File: src/rtl/mont_exp.sv
// rtl/mont_exp.sv - modular exponentiation sequencer driving an external Montgomery multiplier
// Left-to-right square-and-multiply: every op issues to mont, then releases until mm_done falls.

module mont_exp #(
  parameter int n_bit = 7,
  parameter int e_bit = 7
) (
  input  logic             clk,
  input  logic             rst_n,
  input  logic             start,
  input  logic [n_bit-1:0] m,
  input  logic [e_bit-1:0] e,
  input  logic [n_bit-1:0] r2,
  output logic [n_bit-1:0] c,
  output logic             done,
  output logic             busy,
  output logic [n_bit-1:0] mm_x,
  output logic [n_bit-1:0] mm_y,
  output logic             mm_start,
  input  logic [n_bit-1:0] mm_z,
  input  logic             mm_done
);

  localparam int cw = $clog2(e_bit) + 1;
  localparam logic [n_bit-1:0] one_v = n_bit'(1);

  typedef enum logic [2:0] {IDLE, PRE_M, PRE_A, SQR, MUL, POST, FIN} state_t;

  state_t           state_q, state_d;
  logic             rel_q, rel_d;
  logic [n_bit-1:0] acc_q, acc_d, mb_q, mb_d, m_q, m_d, r2_q, r2_d, c_q, c_d;
  logic [e_bit-1:0] esh_q, esh_d;
  logic [cw-1:0]    cnt_q, cnt_d;
  logic             in_op;

  always_ff @(posedge clk or negedge rst_n) begin
    if (!rst_n) begin
      state_q <= IDLE;
      rel_q   <= 1'b0;
      acc_q   <= '0;
      mb_q    <= '0;
      m_q     <= '0;
      r2_q    <= '0;
      c_q     <= '0;
      esh_q   <= '0;
      cnt_q   <= '0;
    end else begin
      state_q <= state_d;
      rel_q   <= rel_d;
      acc_q   <= acc_d;
      mb_q    <= mb_d;
      m_q     <= m_d;
      r2_q    <= r2_d;
      c_q     <= c_d;
      esh_q   <= esh_d;
      cnt_q   <= cnt_d;
    end
  end

  always_comb begin
    state_d  = state_q;
    rel_d    = rel_q;
    acc_d    = acc_q;
    mb_d     = mb_q;
    m_d      = m_q;
    r2_d     = r2_q;
    c_d      = c_q;
    esh_d    = esh_q;
    cnt_d    = cnt_q;
    mm_x     = '0;
    mm_y     = '0;
    mm_start = 1'b0;
    done     = 1'b0;
    in_op    = 1'b1;

    case (state_q)
      IDLE: begin
        in_op = 1'b0;
        if (start) begin
          m_d     = m;
          r2_d    = r2;
          esh_d   = e;
          cnt_d   = cw'(e_bit);
          rel_d   = 1'b0;
          state_d = PRE_M;
        end
      end
      PRE_M: begin mm_x = m_q;   mm_y = r2_q;  end
      PRE_A: begin mm_x = one_v; mm_y = r2_q;  end
      SQR:   begin mm_x = acc_q; mm_y = acc_q; end
      MUL:   begin mm_x = acc_q; mm_y = mb_q;  end
      POST:  begin mm_x = acc_q; mm_y = one_v; end
      FIN: begin
        in_op   = 1'b0;
        done    = 1'b1;
        state_d = IDLE;
      end
      default: begin
        in_op   = 1'b0;
        state_d = IDLE;
      end
    endcase

    if (in_op) begin
      if (!rel_q) begin
        mm_start = 1'b1;
        if (mm_done) begin
          rel_d = 1'b1;
          if (state_q == PRE_M) mb_d = mm_z;
          else                  acc_d = mm_z;
        end
      end else if (!mm_done) begin
        rel_d = 1'b0;
        // A bit is consumed after its SQR when it is 0, or after its MUL when it is 1.
        case (state_q)
          PRE_M: state_d = PRE_A;
          PRE_A: state_d = SQR;
          SQR, MUL: begin
            if (state_q == SQR && esh_q[e_bit-1]) begin
              state_d = MUL;
            end else begin
              esh_d   = esh_q << 1;
              cnt_d   = cnt_q - cw'(1);
              state_d = (cnt_q == cw'(1)) ? POST : SQR;
            end
          end
          POST: begin
            c_d     = acc_q;
            state_d = FIN;
          end
          default: state_d = IDLE;
        endcase
      end
    end
  end

  assign c    = c_q;
  assign busy = (state_q != IDLE);

endmodule

File: config.mk
export PLATFORM = asap7
export DESIGN_NAME = mont_exp
export DESIGN_NICKNAME = d
export VERILOG_FILES = /design/src/rtl/mont_exp.sv
export SDC_FILE = /design/constraint.sdc
export NUM_CORES = 1
export LEC_CHECK = 0
export BUFFER_PORTS_ARGS = -buffer_cell BUFx2_ASAP7_75t_R
export CORE_ASPECT_RATIO = 1.4
export CORE_MARGIN = 3
export CORE_UTILIZATION = 60
export CORNER = TC
export DETAILED_ROUTE_END_ITERATION = 6
export PLACE_DENSITY = 0.94
export SYNTH_ARGS = -nofsm -noshare
export SYNTH_HDL_FRONTEND = slang
export SYNTH_SLANG_ARGS = --single-unit
File: constraint.sdc
# times in ps, capacitances in fF
create_clock -name clk -period 640 [get_ports clk]
set_clock_uncertainty 20 [all_clocks]
set_input_delay 128 -clock clk [delete_from_list [all_inputs] [get_ports clk]]
set_output_delay 128 -clock clk [all_outputs]
set_load 0.5 [all_outputs]
Word level (Yosys, flattened, before mapping)

Cells that the tools add are included.

Add/subtract/negate cells: 1
Multiply operators: 0
Divide/modulo/power cells: 0
$lt $le $gt $ge: 0
Equal/unequal tests: 7
Shift-type cells: 0
Muxes and demuxes: 34
Bitwise operators: 3
Reduce and logical (&&, ||, !) cells: 11

Operator list:

| kind                                                                | count |
|---|---|
| 7-bit 2-to-1 mux                                                    | 7 |
| 4-bit 2-to-1 mux                                                    | 7 |
| 7-bit one-hot mux with 4 select lines                               | 1 |
| 7-bit one-hot mux with 3 select lines                               | 1 |
| 3-bit 2-to-1 mux                                                    | 6 |
| 3-bit one-hot mux with 4 select lines                               | 1 |
| 4-bit AND reduction                                                 | 3 |
| 1-bit 2-to-1 mux                                                    | 10 |
| 3-bit == test (second input constant)                               | 3 |
| 3-bit by 2-bit == test with 1-bit output (second input constant)    | 2 |
| 3-bit one-hot mux with 2 select lines                               | 1 |
| 5-bit OR reduction                                                  | 1 |
| 4-bit by 1-bit == test with 1-bit output (second input constant)    | 1 |
| 2-bit OR reduction                                                  | 2 |
| 4-bit by 1-bit subtractor with 4-bit output (second input constant) | 1 |
| 3-bit by 1-bit == test with 1-bit output (second input constant)    | 1 |
| 3-bit zero test                                                     | 1 |
| 1-bit NOT                                                           | 3 |
| 3-bit nonzero test                                                  | 1 |
| 3-bit OR reduction                                                  | 1 |
| 2-bit AND reduction                                                 | 1 |
| 1-bit logical AND                                                   | 1 |

Flip-flop bits (word level): 50
Latch bits: 0
Bits in writable memories: 0
ROM bits: 0
Output and inout bits: 24
Word-level logic and storage cells: 65
Memories kept: 0

Longest topological paths before layout

Gate-level depths: netlist (run 1).

Word-level depth: 7
Gate-level depth with buffers: 7

Worst setup path after synthesis (run 1)

OpenSTA, ideal clock, no wires.

Kind: register to output
Start point: reg state_q[2]
End point: out mm_x[1]
Arrival time: 212.1 ps
Slack: 279.9 ps
Stages on the path, launching flop included: 8
Buffers on the path: 3
Cell sequence: DFFASRHQNx1 BUFx3 INVx1 BUFx2 NAND2x1 OA21x2 BUFx2 OAI22x1

Cells in the longest elaborated chain, start to end: 3

RTL lines:

| element                                                                          | line | source |
|---|---|---|
| start: declaration                                                               | 29   | `state_t state_q, state_d;` |
| start signal: assignment                                                         | 48   | `state_q <= state_d;` |
| 3-bit by 2-bit == test with 1-bit output / 3-bit == test (equally long branches) | 76   | `case (state_q)` |
| 3-bit OR reduction (no source line)                                              | --   |  |
| 7-bit one-hot mux with 3 select lines *                                          | 76   |  |
| end: declaration                                                                 | 17   | `output logic [n_bit-1:0] mm_x,` |

Mark *: on every way between the ends. The rest lies on a longest branch, timed or not.

Final worst setup path (run 1)

Start point: reg state_q[2]
End point: out mm_x[2]

Same word-level chain as after synthesis.

==> results.toml, run 1 <==
[synthesis]
syn_inst = 269
synthArstFlopShare_pct = 100
yosysSeqAreaShare_pct = 47.8
synth-simple-area-share_pct = 17.8
avgSynthCellArea_um2 = 0.147
synth_area_um2 = 39.7
ys_seq_elements = 50
synth-xor-area-share_pct = 0.809
yosysWarnings = 1
synth_compound_gate_area_share_pct = 25.6
synth_comb_area_leader = "compound AO/OA/AOI/OAI gates"
synth_fa_ha_area_share_pct = 0
synth.distinct_cells = 33
synthFlopType = "DFFASRHQNx1"

[grt]
grt-busiest-layer = "M3"
grt.total_usage_pct = 5.14
grt_start_max_net_pins = 51
grt_pass1_vias = 2707
overflow = 0
grtUsagem3_pct = 10.6
m4_usage_pct = 2.06
grt.m2_usage_pct = 9.53
grt_pass1_wl_um = 1340

[clock_tree]
cts_max_path_buffers = 2
cts.sinks = 50
htree_num_levels = 2
clk_latency_ps = 56
clk_pin_slew_ps = 44
postCtsResizedCells = 0
cts_tree = "done"
postCtsHoldBufs = 0
cts_buffers = 5
root_buffer = "BUFx2"
postCtsSetupBuffers = 0

[critical_path]
cp_slowest_stage_delay_ps = 122
critPathMaxFanout = 19
cp-start-kind = "register"
required_ps = 492
end_kind = "output pin"
cp_cell_sequence = "INVx1 > NAND2x1 > OA21x2 > OAI22x1 > BUFx2"
cp.arrival_ps = 377
critPathSlowestCell = "DFFASRHQNx1"
crit_type = "reg2out"

[sta]
setup_viol = 0
slew_headroom_pct = 29.6
fin_crit_ps = 525
hold_slack_ps = 49.5
worst_pin_slew_ps = 225
timing.fmax_ghz = 1.91
finalCritPeriodShare_pct = 82.0
rsz0062_at_grt = "false"
setup_tns_ps = 0
hold_viol = 0
slew_viol_final = 0

[power]
p_leak_uw = 0.0279
ir_drop_mv = 2.30
power_density_nw_per_um2 = 10200

[drt]
ant_nets = 0
wl_per_cell_um = 1.98
routed_via_density = 6.39
drc = 0
vias = 2752
drt_iter0_markers = 139
drt-total-wl_um = 852
first_pass_iters = 4

[placement]
hpwl_um = 685
place.gp.congestion = 0.524
placedCellCount = 423
portBuffers = 55

[final_layout]
layout.cells.most_common = "BUFx2"
stdcell_count = 431
layout_common_cells = "BUFx2, DFFASRHQNx1, TIEHIx1"
num-nets-final = 394
n_antenna_cell = 0
syn_to_final_growth_pct = 17.7
layout-drive-gt1-share_pct = 26.4

[worst_hold_path]
hold_class = "reg2reg"

[die]
pin_count = 56
core_um2 = 62.5
die_area_um2 = 201
chipHeight_um = 15.6
start_util_pct = 63.5
std_cell_rows = 34
die_w_um = 12.9

[run]
drv_cap = 0

[run_status]
status = "finished, final reports clean"
-- area by class of cell --
type / count / area [um2]
sequential: 50 / 19.0
multi-input combinational: 169 / 17.5
fill: 306 / 15.8
timing repair buffer: 56 / 4.10
tie: 50 / 2.19
tap: 68 / 1.98
inverter: 30 / 1.33
clock buffer: 7 / 0.510
clock inverter: 1 / 0.0729
-- routing by layer --
metal / vias to the layer above / routed length (um)
M2: 1466 / 262
M1: 1054 / -
M3: 186 / 427
M7: - / 0
M6: 0 / 0
M4: 46 / 86
M5: 0 / 75
-- worst max-delay path: cells and delay by family, from the launching register on --
kind	cells	cell delay [ps]
DFF	1	122
and+or+nand+nor	1	42
AOI/OAI and AO/OA	2	57
buffers and inverters	2	95
-- cell usage after synthesis, types with 3 or more instances --
cell type / count / share of area, %
DFFASRHQNx1: 50 / 48
AO21x1: 39 / 8.6
NOR2x1: 30 / 6.6
INVx1: 29 / 3.2
NAND2x1: 15 / 3.3
OAI22x1: 15 / 5.5
BUFx2: 11 / 2.0
AND2x2: 10 / 2.2
OA21x2: 10 / 2.6
AO221x1: 6 / 2.2
AO22x1: 6 / 2.0
BUFx3: 5 / 1.1
OR3x1: 5 / 1.1
AND3x1: 4 / 0.88
AND4x1: 3 / 0.77
AO32x1: 3 / 0.88
AOI21x1: 3 / 0.88
OA211x2: 3 / 0.88
OR2x2: 3 / 0.66
OR4x1: 3 / 0.77
-- sequential cells by signal (all words and copies together) (netlist names), 3 cells and up --
| name | count |
|---|---|
| mb_q | 7 |
| r2_q | 7 |
| state_q | 3 |
| acc_q | 7 |
| esh_q | 7 |
| c | 7 |
| m_q | 7 |
| cnt_q | 4 |
-- cell families (layout without fill, tap and decap cells) --
family / after synthesis / count (layout)
simple gates: 77 / 77
flops: 50 / 50
xor+xnor: 2 / 2
buf+inv: 49 / 94
compound gates: 90 / 90
other cells: 1 / 50
-- stage by stage --
| step | power [uW] | utilization [%] | cell area, um2 | setup slack, ps |
|---|---|---|---|---|
| after detailed placement | 440 | 73.8 | 46.1 | 189 |
| after global routing | 495 | 74.7 | 46.7 | 100 |
| after global placement | 436 | 73.8 | 46.1 | 194 |
| final | 474 | 74.7 | 46.7 | 115 |
| after CTS | 478 | 74.7 | 46.7 | 117 |
| after floorplan | 391 | - | 41.8 | 280 |
-- where the power goes --
part           leakage (uW)  switching [uW]  internal [uW]  total (uW)
logic                0.0187             107            122         230
registers           0.00865            51.9            153         205
clock network      0.000554            27.5           11.7        39.2
-- path summary, 6_finish.rpt --
| kind | depth (start not counted) | slack, ps | endpoint | startpoint |
|---|---|---|---|---|
| setup / recovery | 5 | 115 | mm_x[2] | state_q[2]$_DFF_PN0_ |
| hold / removal | 2 | 50 | c[1]$_DFFE_PN0P_ | c[1]$_DFFE_PN0P_ |
| setup reg to reg | 3 | 246 | r2_q[4]$_DFFE_PN0P_ | state_q[2]$_DFF_PN0_ |
| hold reg to reg | 2 | 50 | c[1]$_DFFE_PN0P_ | c[1]$_DFFE_PN0P_ |
| max in group asynchronous | 1 | 463 | acc_q[3]$_DFFE_PN0P_ | rst_n |
| min in group asynchronous | 1 | 88 | m_q[1]$_DFFE_PN0P_ | rst_n |
No activity file was read; power rests on OpenSTA's default activity.
==> inputs of run 2 (changes only) <==
Settings changed: ABC_AREA set to 1, CORE_UTILIZATION 60 to 57, PLACE_DENSITY 0.94 to 0.9.
Clock period 640 ps to 526 ps, I/O delays scaled along.
==> results.toml, run 2 <==
[drt]
ant_nets = 0
first_pass_iters = 4
routed_via_density = 6.12
drt-total-wl_um = 960
vias = 2860
drt_iter0_markers = 105
wl_per_cell_um = 2.06
drc = 0

[clock_tree]
cts_buffers = 5
htree_num_levels = 2
cts_tree = "done"
cts.sinks = 50
postCtsSetupBuffers = 0
postCtsHoldBufs = 0
clk_pin_slew_ps = 44
postCtsResizedCells = 0
cts_max_path_buffers = 2
root_buffer = "BUFx2"
clk_latency_ps = 56

[synthesis]
yosysSeqAreaShare_pct = 44.7
yosysTopAreaCellShare_pct = 44.7
yosysMostFrequentCell = "DFFASRHQNx1"
ys_top_cells_by_count = "DFFASRHQNx1, NOR2x1, INVx1, NAND2x1, AO21x1"
synth_top_area_cell = "DFFASRHQNx1"
ys_seq_elements = 50
synthFlopType = "DFFASRHQNx1"
avgSynthCellArea_um2 = 0.144
synth_area_um2 = 42.4
yosysWarnings = 1
synthArstFlopShare_pct = 100
synth_area_leaders = "DFFASRHQNx1, NOR2x1, NAND2x1"
synth.distinct_cells = 31
syn_inst = 295

[power]
ir_drop_mv = 2.74
p_leak_uw = 0.0309
power_density_nw_per_um2 = 11400

[critical_path]
cp.arrival_ps = 366
end_kind = "output pin"
cp-start-kind = "register"
critPathMaxFanout = 12
crit_type = "reg2out"
required_ps = 401

[final_layout]
finalInstanceArea_um2 = 50.0
layout.cells.most_common = "BUFx2"
num-nets-final = 427
utilization_pct = 71.1
stdcell_count = 467
syn_to_final_growth_pct = 17.9
n_antenna_cell = 0
layout_common_cells = "BUFx2, DFFASRHQNx1, TIEHIx1"
layout-drive-gt1-share_pct = 22.0

[placement]
placedCellCount = 460
portBuffers = 55
hpwl_um = 769
place.gp.congestion = 0.571
dpl_cell_area_um2 = 49.4
place_ws_ps = 108

[sta]
rsz0062_at_grt = "false"
timing.fmax_ghz = 2.04
worst_pin_slew_ps = 239
slew_viol_final = 0
setup_viol = 0
setup_tns_ps = 0
setup_ws_ps = 35.2
slew_headroom_pct = 25.3
finalCritPeriodShare_pct = 93.3
hold_viol = 0
fin_crit_ps = 491

[die]
die_w_um = 13.3
pin_count = 56
start_util_pct = 60.3
core_um2 = 70.3
die_area_um2 = 215
std_cell_rows = 36
chipHeight_um = 16.2

[grt]
grt_start_max_net_pins = 51
grt_pass1_wl_um = 1490
grt_pass1_vias = 2877
overflow = 0
grt.total_usage_pct = 5.38

[worst_hold_path]
hold_class = "in2reg"

[run]
drv_cap = 0

[run_status]
status = "finished, final reports clean"
[run 2: changes by cell type in the layout (fill, tap and decap cells not counted), moves of 6 or more]
cell     change
NAND2x1     +22
OAI22x1      -8
AO21x1       -7
NOR2x1      +17
INVx1        +9
AND2x2       -7
AO22x1       -6
NAND3x1      +9
OA21x2       -6
AOI21x1      +7
[run 2: logic make-up (layout without fill, tap and decap cells)]
group | count (synthesis) | after routing | synth area share, %
compound gates | 65 | 65 | 16.6
flops | 50 | 50 | 44.7
simple gates | 125 | 125 | 30.7
buf+inv | 54 | 105 | 8.01
other cells | 1 | 50 | 0.103
[run 2: through the flow]
| stage | hold WS (ps) | total power (uW) |
|---|---|---|
| after floorplan | 51.9 | 464 |
| after global placement | 54.0 | 521 |
| after detailed placement | 55.6 | 526 |
| after CTS | 38.7 | 575 |
| after global routing | 35.7 | 596 |
| final | 40.2 | 572 |
[run 2: worst paths after layout]
path,from,to,slack [ps],depth (start not counted)
setup / recovery,state_q[1]$_DFF_PN0_,mm_start,35,7
hold / removal,m[0],m_q[0]$_DFFE_PN0P_,40,2
setup reg to reg,state_q[1]$_DFF_PN0_,acc_q[0]$_DFFE_PN0P_,147,7
hold reg to reg,esh_q[3]$_DFF_PN0_,esh_q[4]$_DFF_PN0_,51,3
max in group asynchronous,rst_n,state_q[0]$_DFF_PN0_,367,1
min in group asynchronous,rst_n,esh_q[1]$_DFF_PN0_,58,1
[run 2: power by group]
| part | total, uW | switching [uW] | leakage, uW | internal [uW] |
|---|---|---|---|---|
| Sequential | 225 | 44.7 | 0.00870 | 181 |
| Clock | 51.1 | 34.2 | 0.000657 | 17.0 |
| Combinational | 296 | 169 | 0.0215 | 126 |
[run 2: routing by layer]
| layer | wire length (um) | track usage [%] |
|---|---|---|
| M7 | 0 | 0 |
| M6 | 0 | 0 |
| M5 | 53 | 2.08 |
| M4 | 131 | 3.44 |
| M3 | 491 | 11.4 |
| M2 | 283 | 9.30 |
[run 2: area by class of cell]
| cell class | instances | area (um2) |
|---|---|---|
| Clock buffer | 6 | 0.539 |
| Clock inverter | 1 | 0.0729 |
| Fill cell | 383 | 20.3 |
| Inverter | 42 | 2.06 |
| Multi-Input combinational cell | 190 | 20.0 |
| Sequential cell | 50 | 19.0 |
| Tap cell | 72 | 2.10 |
| Tie cell | 50 | 2.19 |
| Timing Repair Buffer | 56 | 4.10 |
[run 2: worst max-delay path, stage by stage, from the launching register on]
cell,delay (ps)
DFFASRHQNx1,113
INVx4,31
NOR2x2,23
NAND2x2,37
NAND2x2,37
NOR2x2,29
NOR2x1,14
BUFx2,21
==> inputs of run 3 (changes only) <==
--- a/constraint.sdc
+++ b/constraint.sdc
@@ -4,3 +4,3 @@
 set_input_delay 105.2 -clock clk [delete_from_list [all_inputs] [get_ports clk]]
 set_output_delay 105.2 -clock clk [all_outputs]
-set_load 0.5 [all_outputs]
+set_load 5 [all_outputs]
==> results.toml, run 3 (synthesized netlist as in run 2, its figures left out) <==
[sta]
rsz0062_at_grt = "false"
finalCritPeriodShare_pct = 94.9
worst_pin_slew_ps = 231
setup_viol = 0
hold_slack_ps = 39.8
setup_tns_ps = 0
slew_headroom_pct = 27.7
slew_viol_final = 0
hold_viol = 0
fin_crit_ps = 499
timing.fmax_ghz = 2.00

[power]
power.share.switching_pct = 47.4
power_frac_seq_pct = 35.4
internal_power_uw = 334
netSwitchingPower_uw = 302
power_frac_comb_pct = 55.2
p_leak_uw = 0.0312
ir_drop_mv = 3.58
clkPwrFrac_pct = 9.4
power_density_nw_per_um2 = 12700

[final_layout]
n_antenna_cell = 0
layout-drive-gt1-share_pct = 22.2
final.fill_count = 372
syn_to_final_growth_pct = 18.4
multi_input_area_um2 = 20.0
seqCellArea_um2 = 19.0
layout_common_cells = "BUFx2, DFFASRHQNx1, TIEHIx1"
num-nets-final = 427
layout.cells.most_common = "BUFx2"

[drt]
first_pass_iters = 4
wl_per_cell_um = 2.05
drt-total-wl_um = 958
drt_iter0_markers = 80
vias = 2899
routed_via_density = 6.19
ant_nets = 0
drc = 0

[clock_tree]
postCtsHoldBufs = 0
postCtsSetupBuffers = 0
htree_num_levels = 2
cts.sinks = 50
cts_tree = "done"
clk_pin_slew_ps = 44
postCtsResizedCells = 0
root_buffer = "BUFx2"
cts_max_path_buffers = 2
cts_buffers = 5
clk_latency_ps = 56

[die]
std_cell_rows = 36
pin_count = 56
die_area_um2 = 215
start_util_pct = 60.3
core_um2 = 70.3
chipHeight_um = 16.2
die_w_um = 13.3

[critical_path]
cp.arrival_ps = 374
crit_type = "reg2out"
end_kind = "output pin"
required_ps = 401
critPathMaxFanout = 12
cp-start-kind = "register"

[grt]
overflow = 0
grt.total_usage_pct = 5.36
grt_pass1_vias = 2814
grt_pass1_wl_um = 1480
grt_start_max_net_pins = 51

[run_status]
status = "finished, final reports clean"

[placement]
portBuffers = 55
place.gp.congestion = 0.576
hpwl_um = 764

[run]
drv_cap = 0

[worst_hold_path]
hold_class = "in2reg"
[run 3: path summary, 6_finish.rpt]
| check | from | endpoint | slack (ps) | cells after the start |
|---|---|---|---|---|
| setup / recovery | state_q[1]$_DFF_PN0_ | mm_start | 27 | 7 |
| hold / removal | r2[4] | r2_q[4]$_DFFE_PN0P_ | 40 | 2 |
| setup reg to reg | state_q[1]$_DFF_PN0_ | acc_q[0]$_DFFE_PN0P_ | 148 | 7 |
| hold reg to reg | esh_q[1]$_DFF_PN0_ | esh_q[2]$_DFF_PN0_ | 51 | 3 |
| max in group asynchronous | rst_n | state_q[0]$_DFF_PN0_ | 369 | 1 |
| min in group asynchronous | rst_n | esh_q[1]$_DFF_PN0_ | 63 | 1 |
[run 3: final cells by class]
cell class                      count  area share [%]
Sequential cell                    50            37.7
Inverter                           42            4.09
Timing Repair Buffer               56            8.15
Clock buffer                        8            1.63
Tap cell                           72            4.18
Tie cell                           50            4.35
Multi-Input combinational cell    190            39.9
[run 3: routing by layer]
metal	GRT usage, %	wire, um
M7	0	0
M6	0	0
M5	1.95	48
M4	3.46	135
M3	11.2	491
M2	9.56	282
[run 3: power groups by stage]
stage,clock (uW),combinational [uW],sequential (uW)
after floorplan,0,298,219
after global placement,0,347,229
after detailed placement,0,351,229
after CTS,60.7,353,225
after global routing,63.5,367,228
final,60.0,351,225
[run 3: stage by stage]
step           total power (uW)  util (%)  cells  worst slack, ps  area (um2)
2_1_floorplan               517         -    344              172        44.6
3_3_place_gp                575      70.3    460              106        49.4
3_5_place_dp                580      70.3    460             99.3        49.4
4_1_cts                     638      71.4    468             27.7        50.2
5_1_grt                     659      71.4    468             8.54        50.2
6_report                    636      71.4    468             26.7        50.2
[run 3: critical path, cell delays in order, from the launching register on]
cell and delay (ps):
DFFASRHQNx1 113, INVx4 31, NOR2x2 23, NAND2x2 37, NAND2x2 37, NOR2x2 29, NOR2x1 14, BUFx2 29
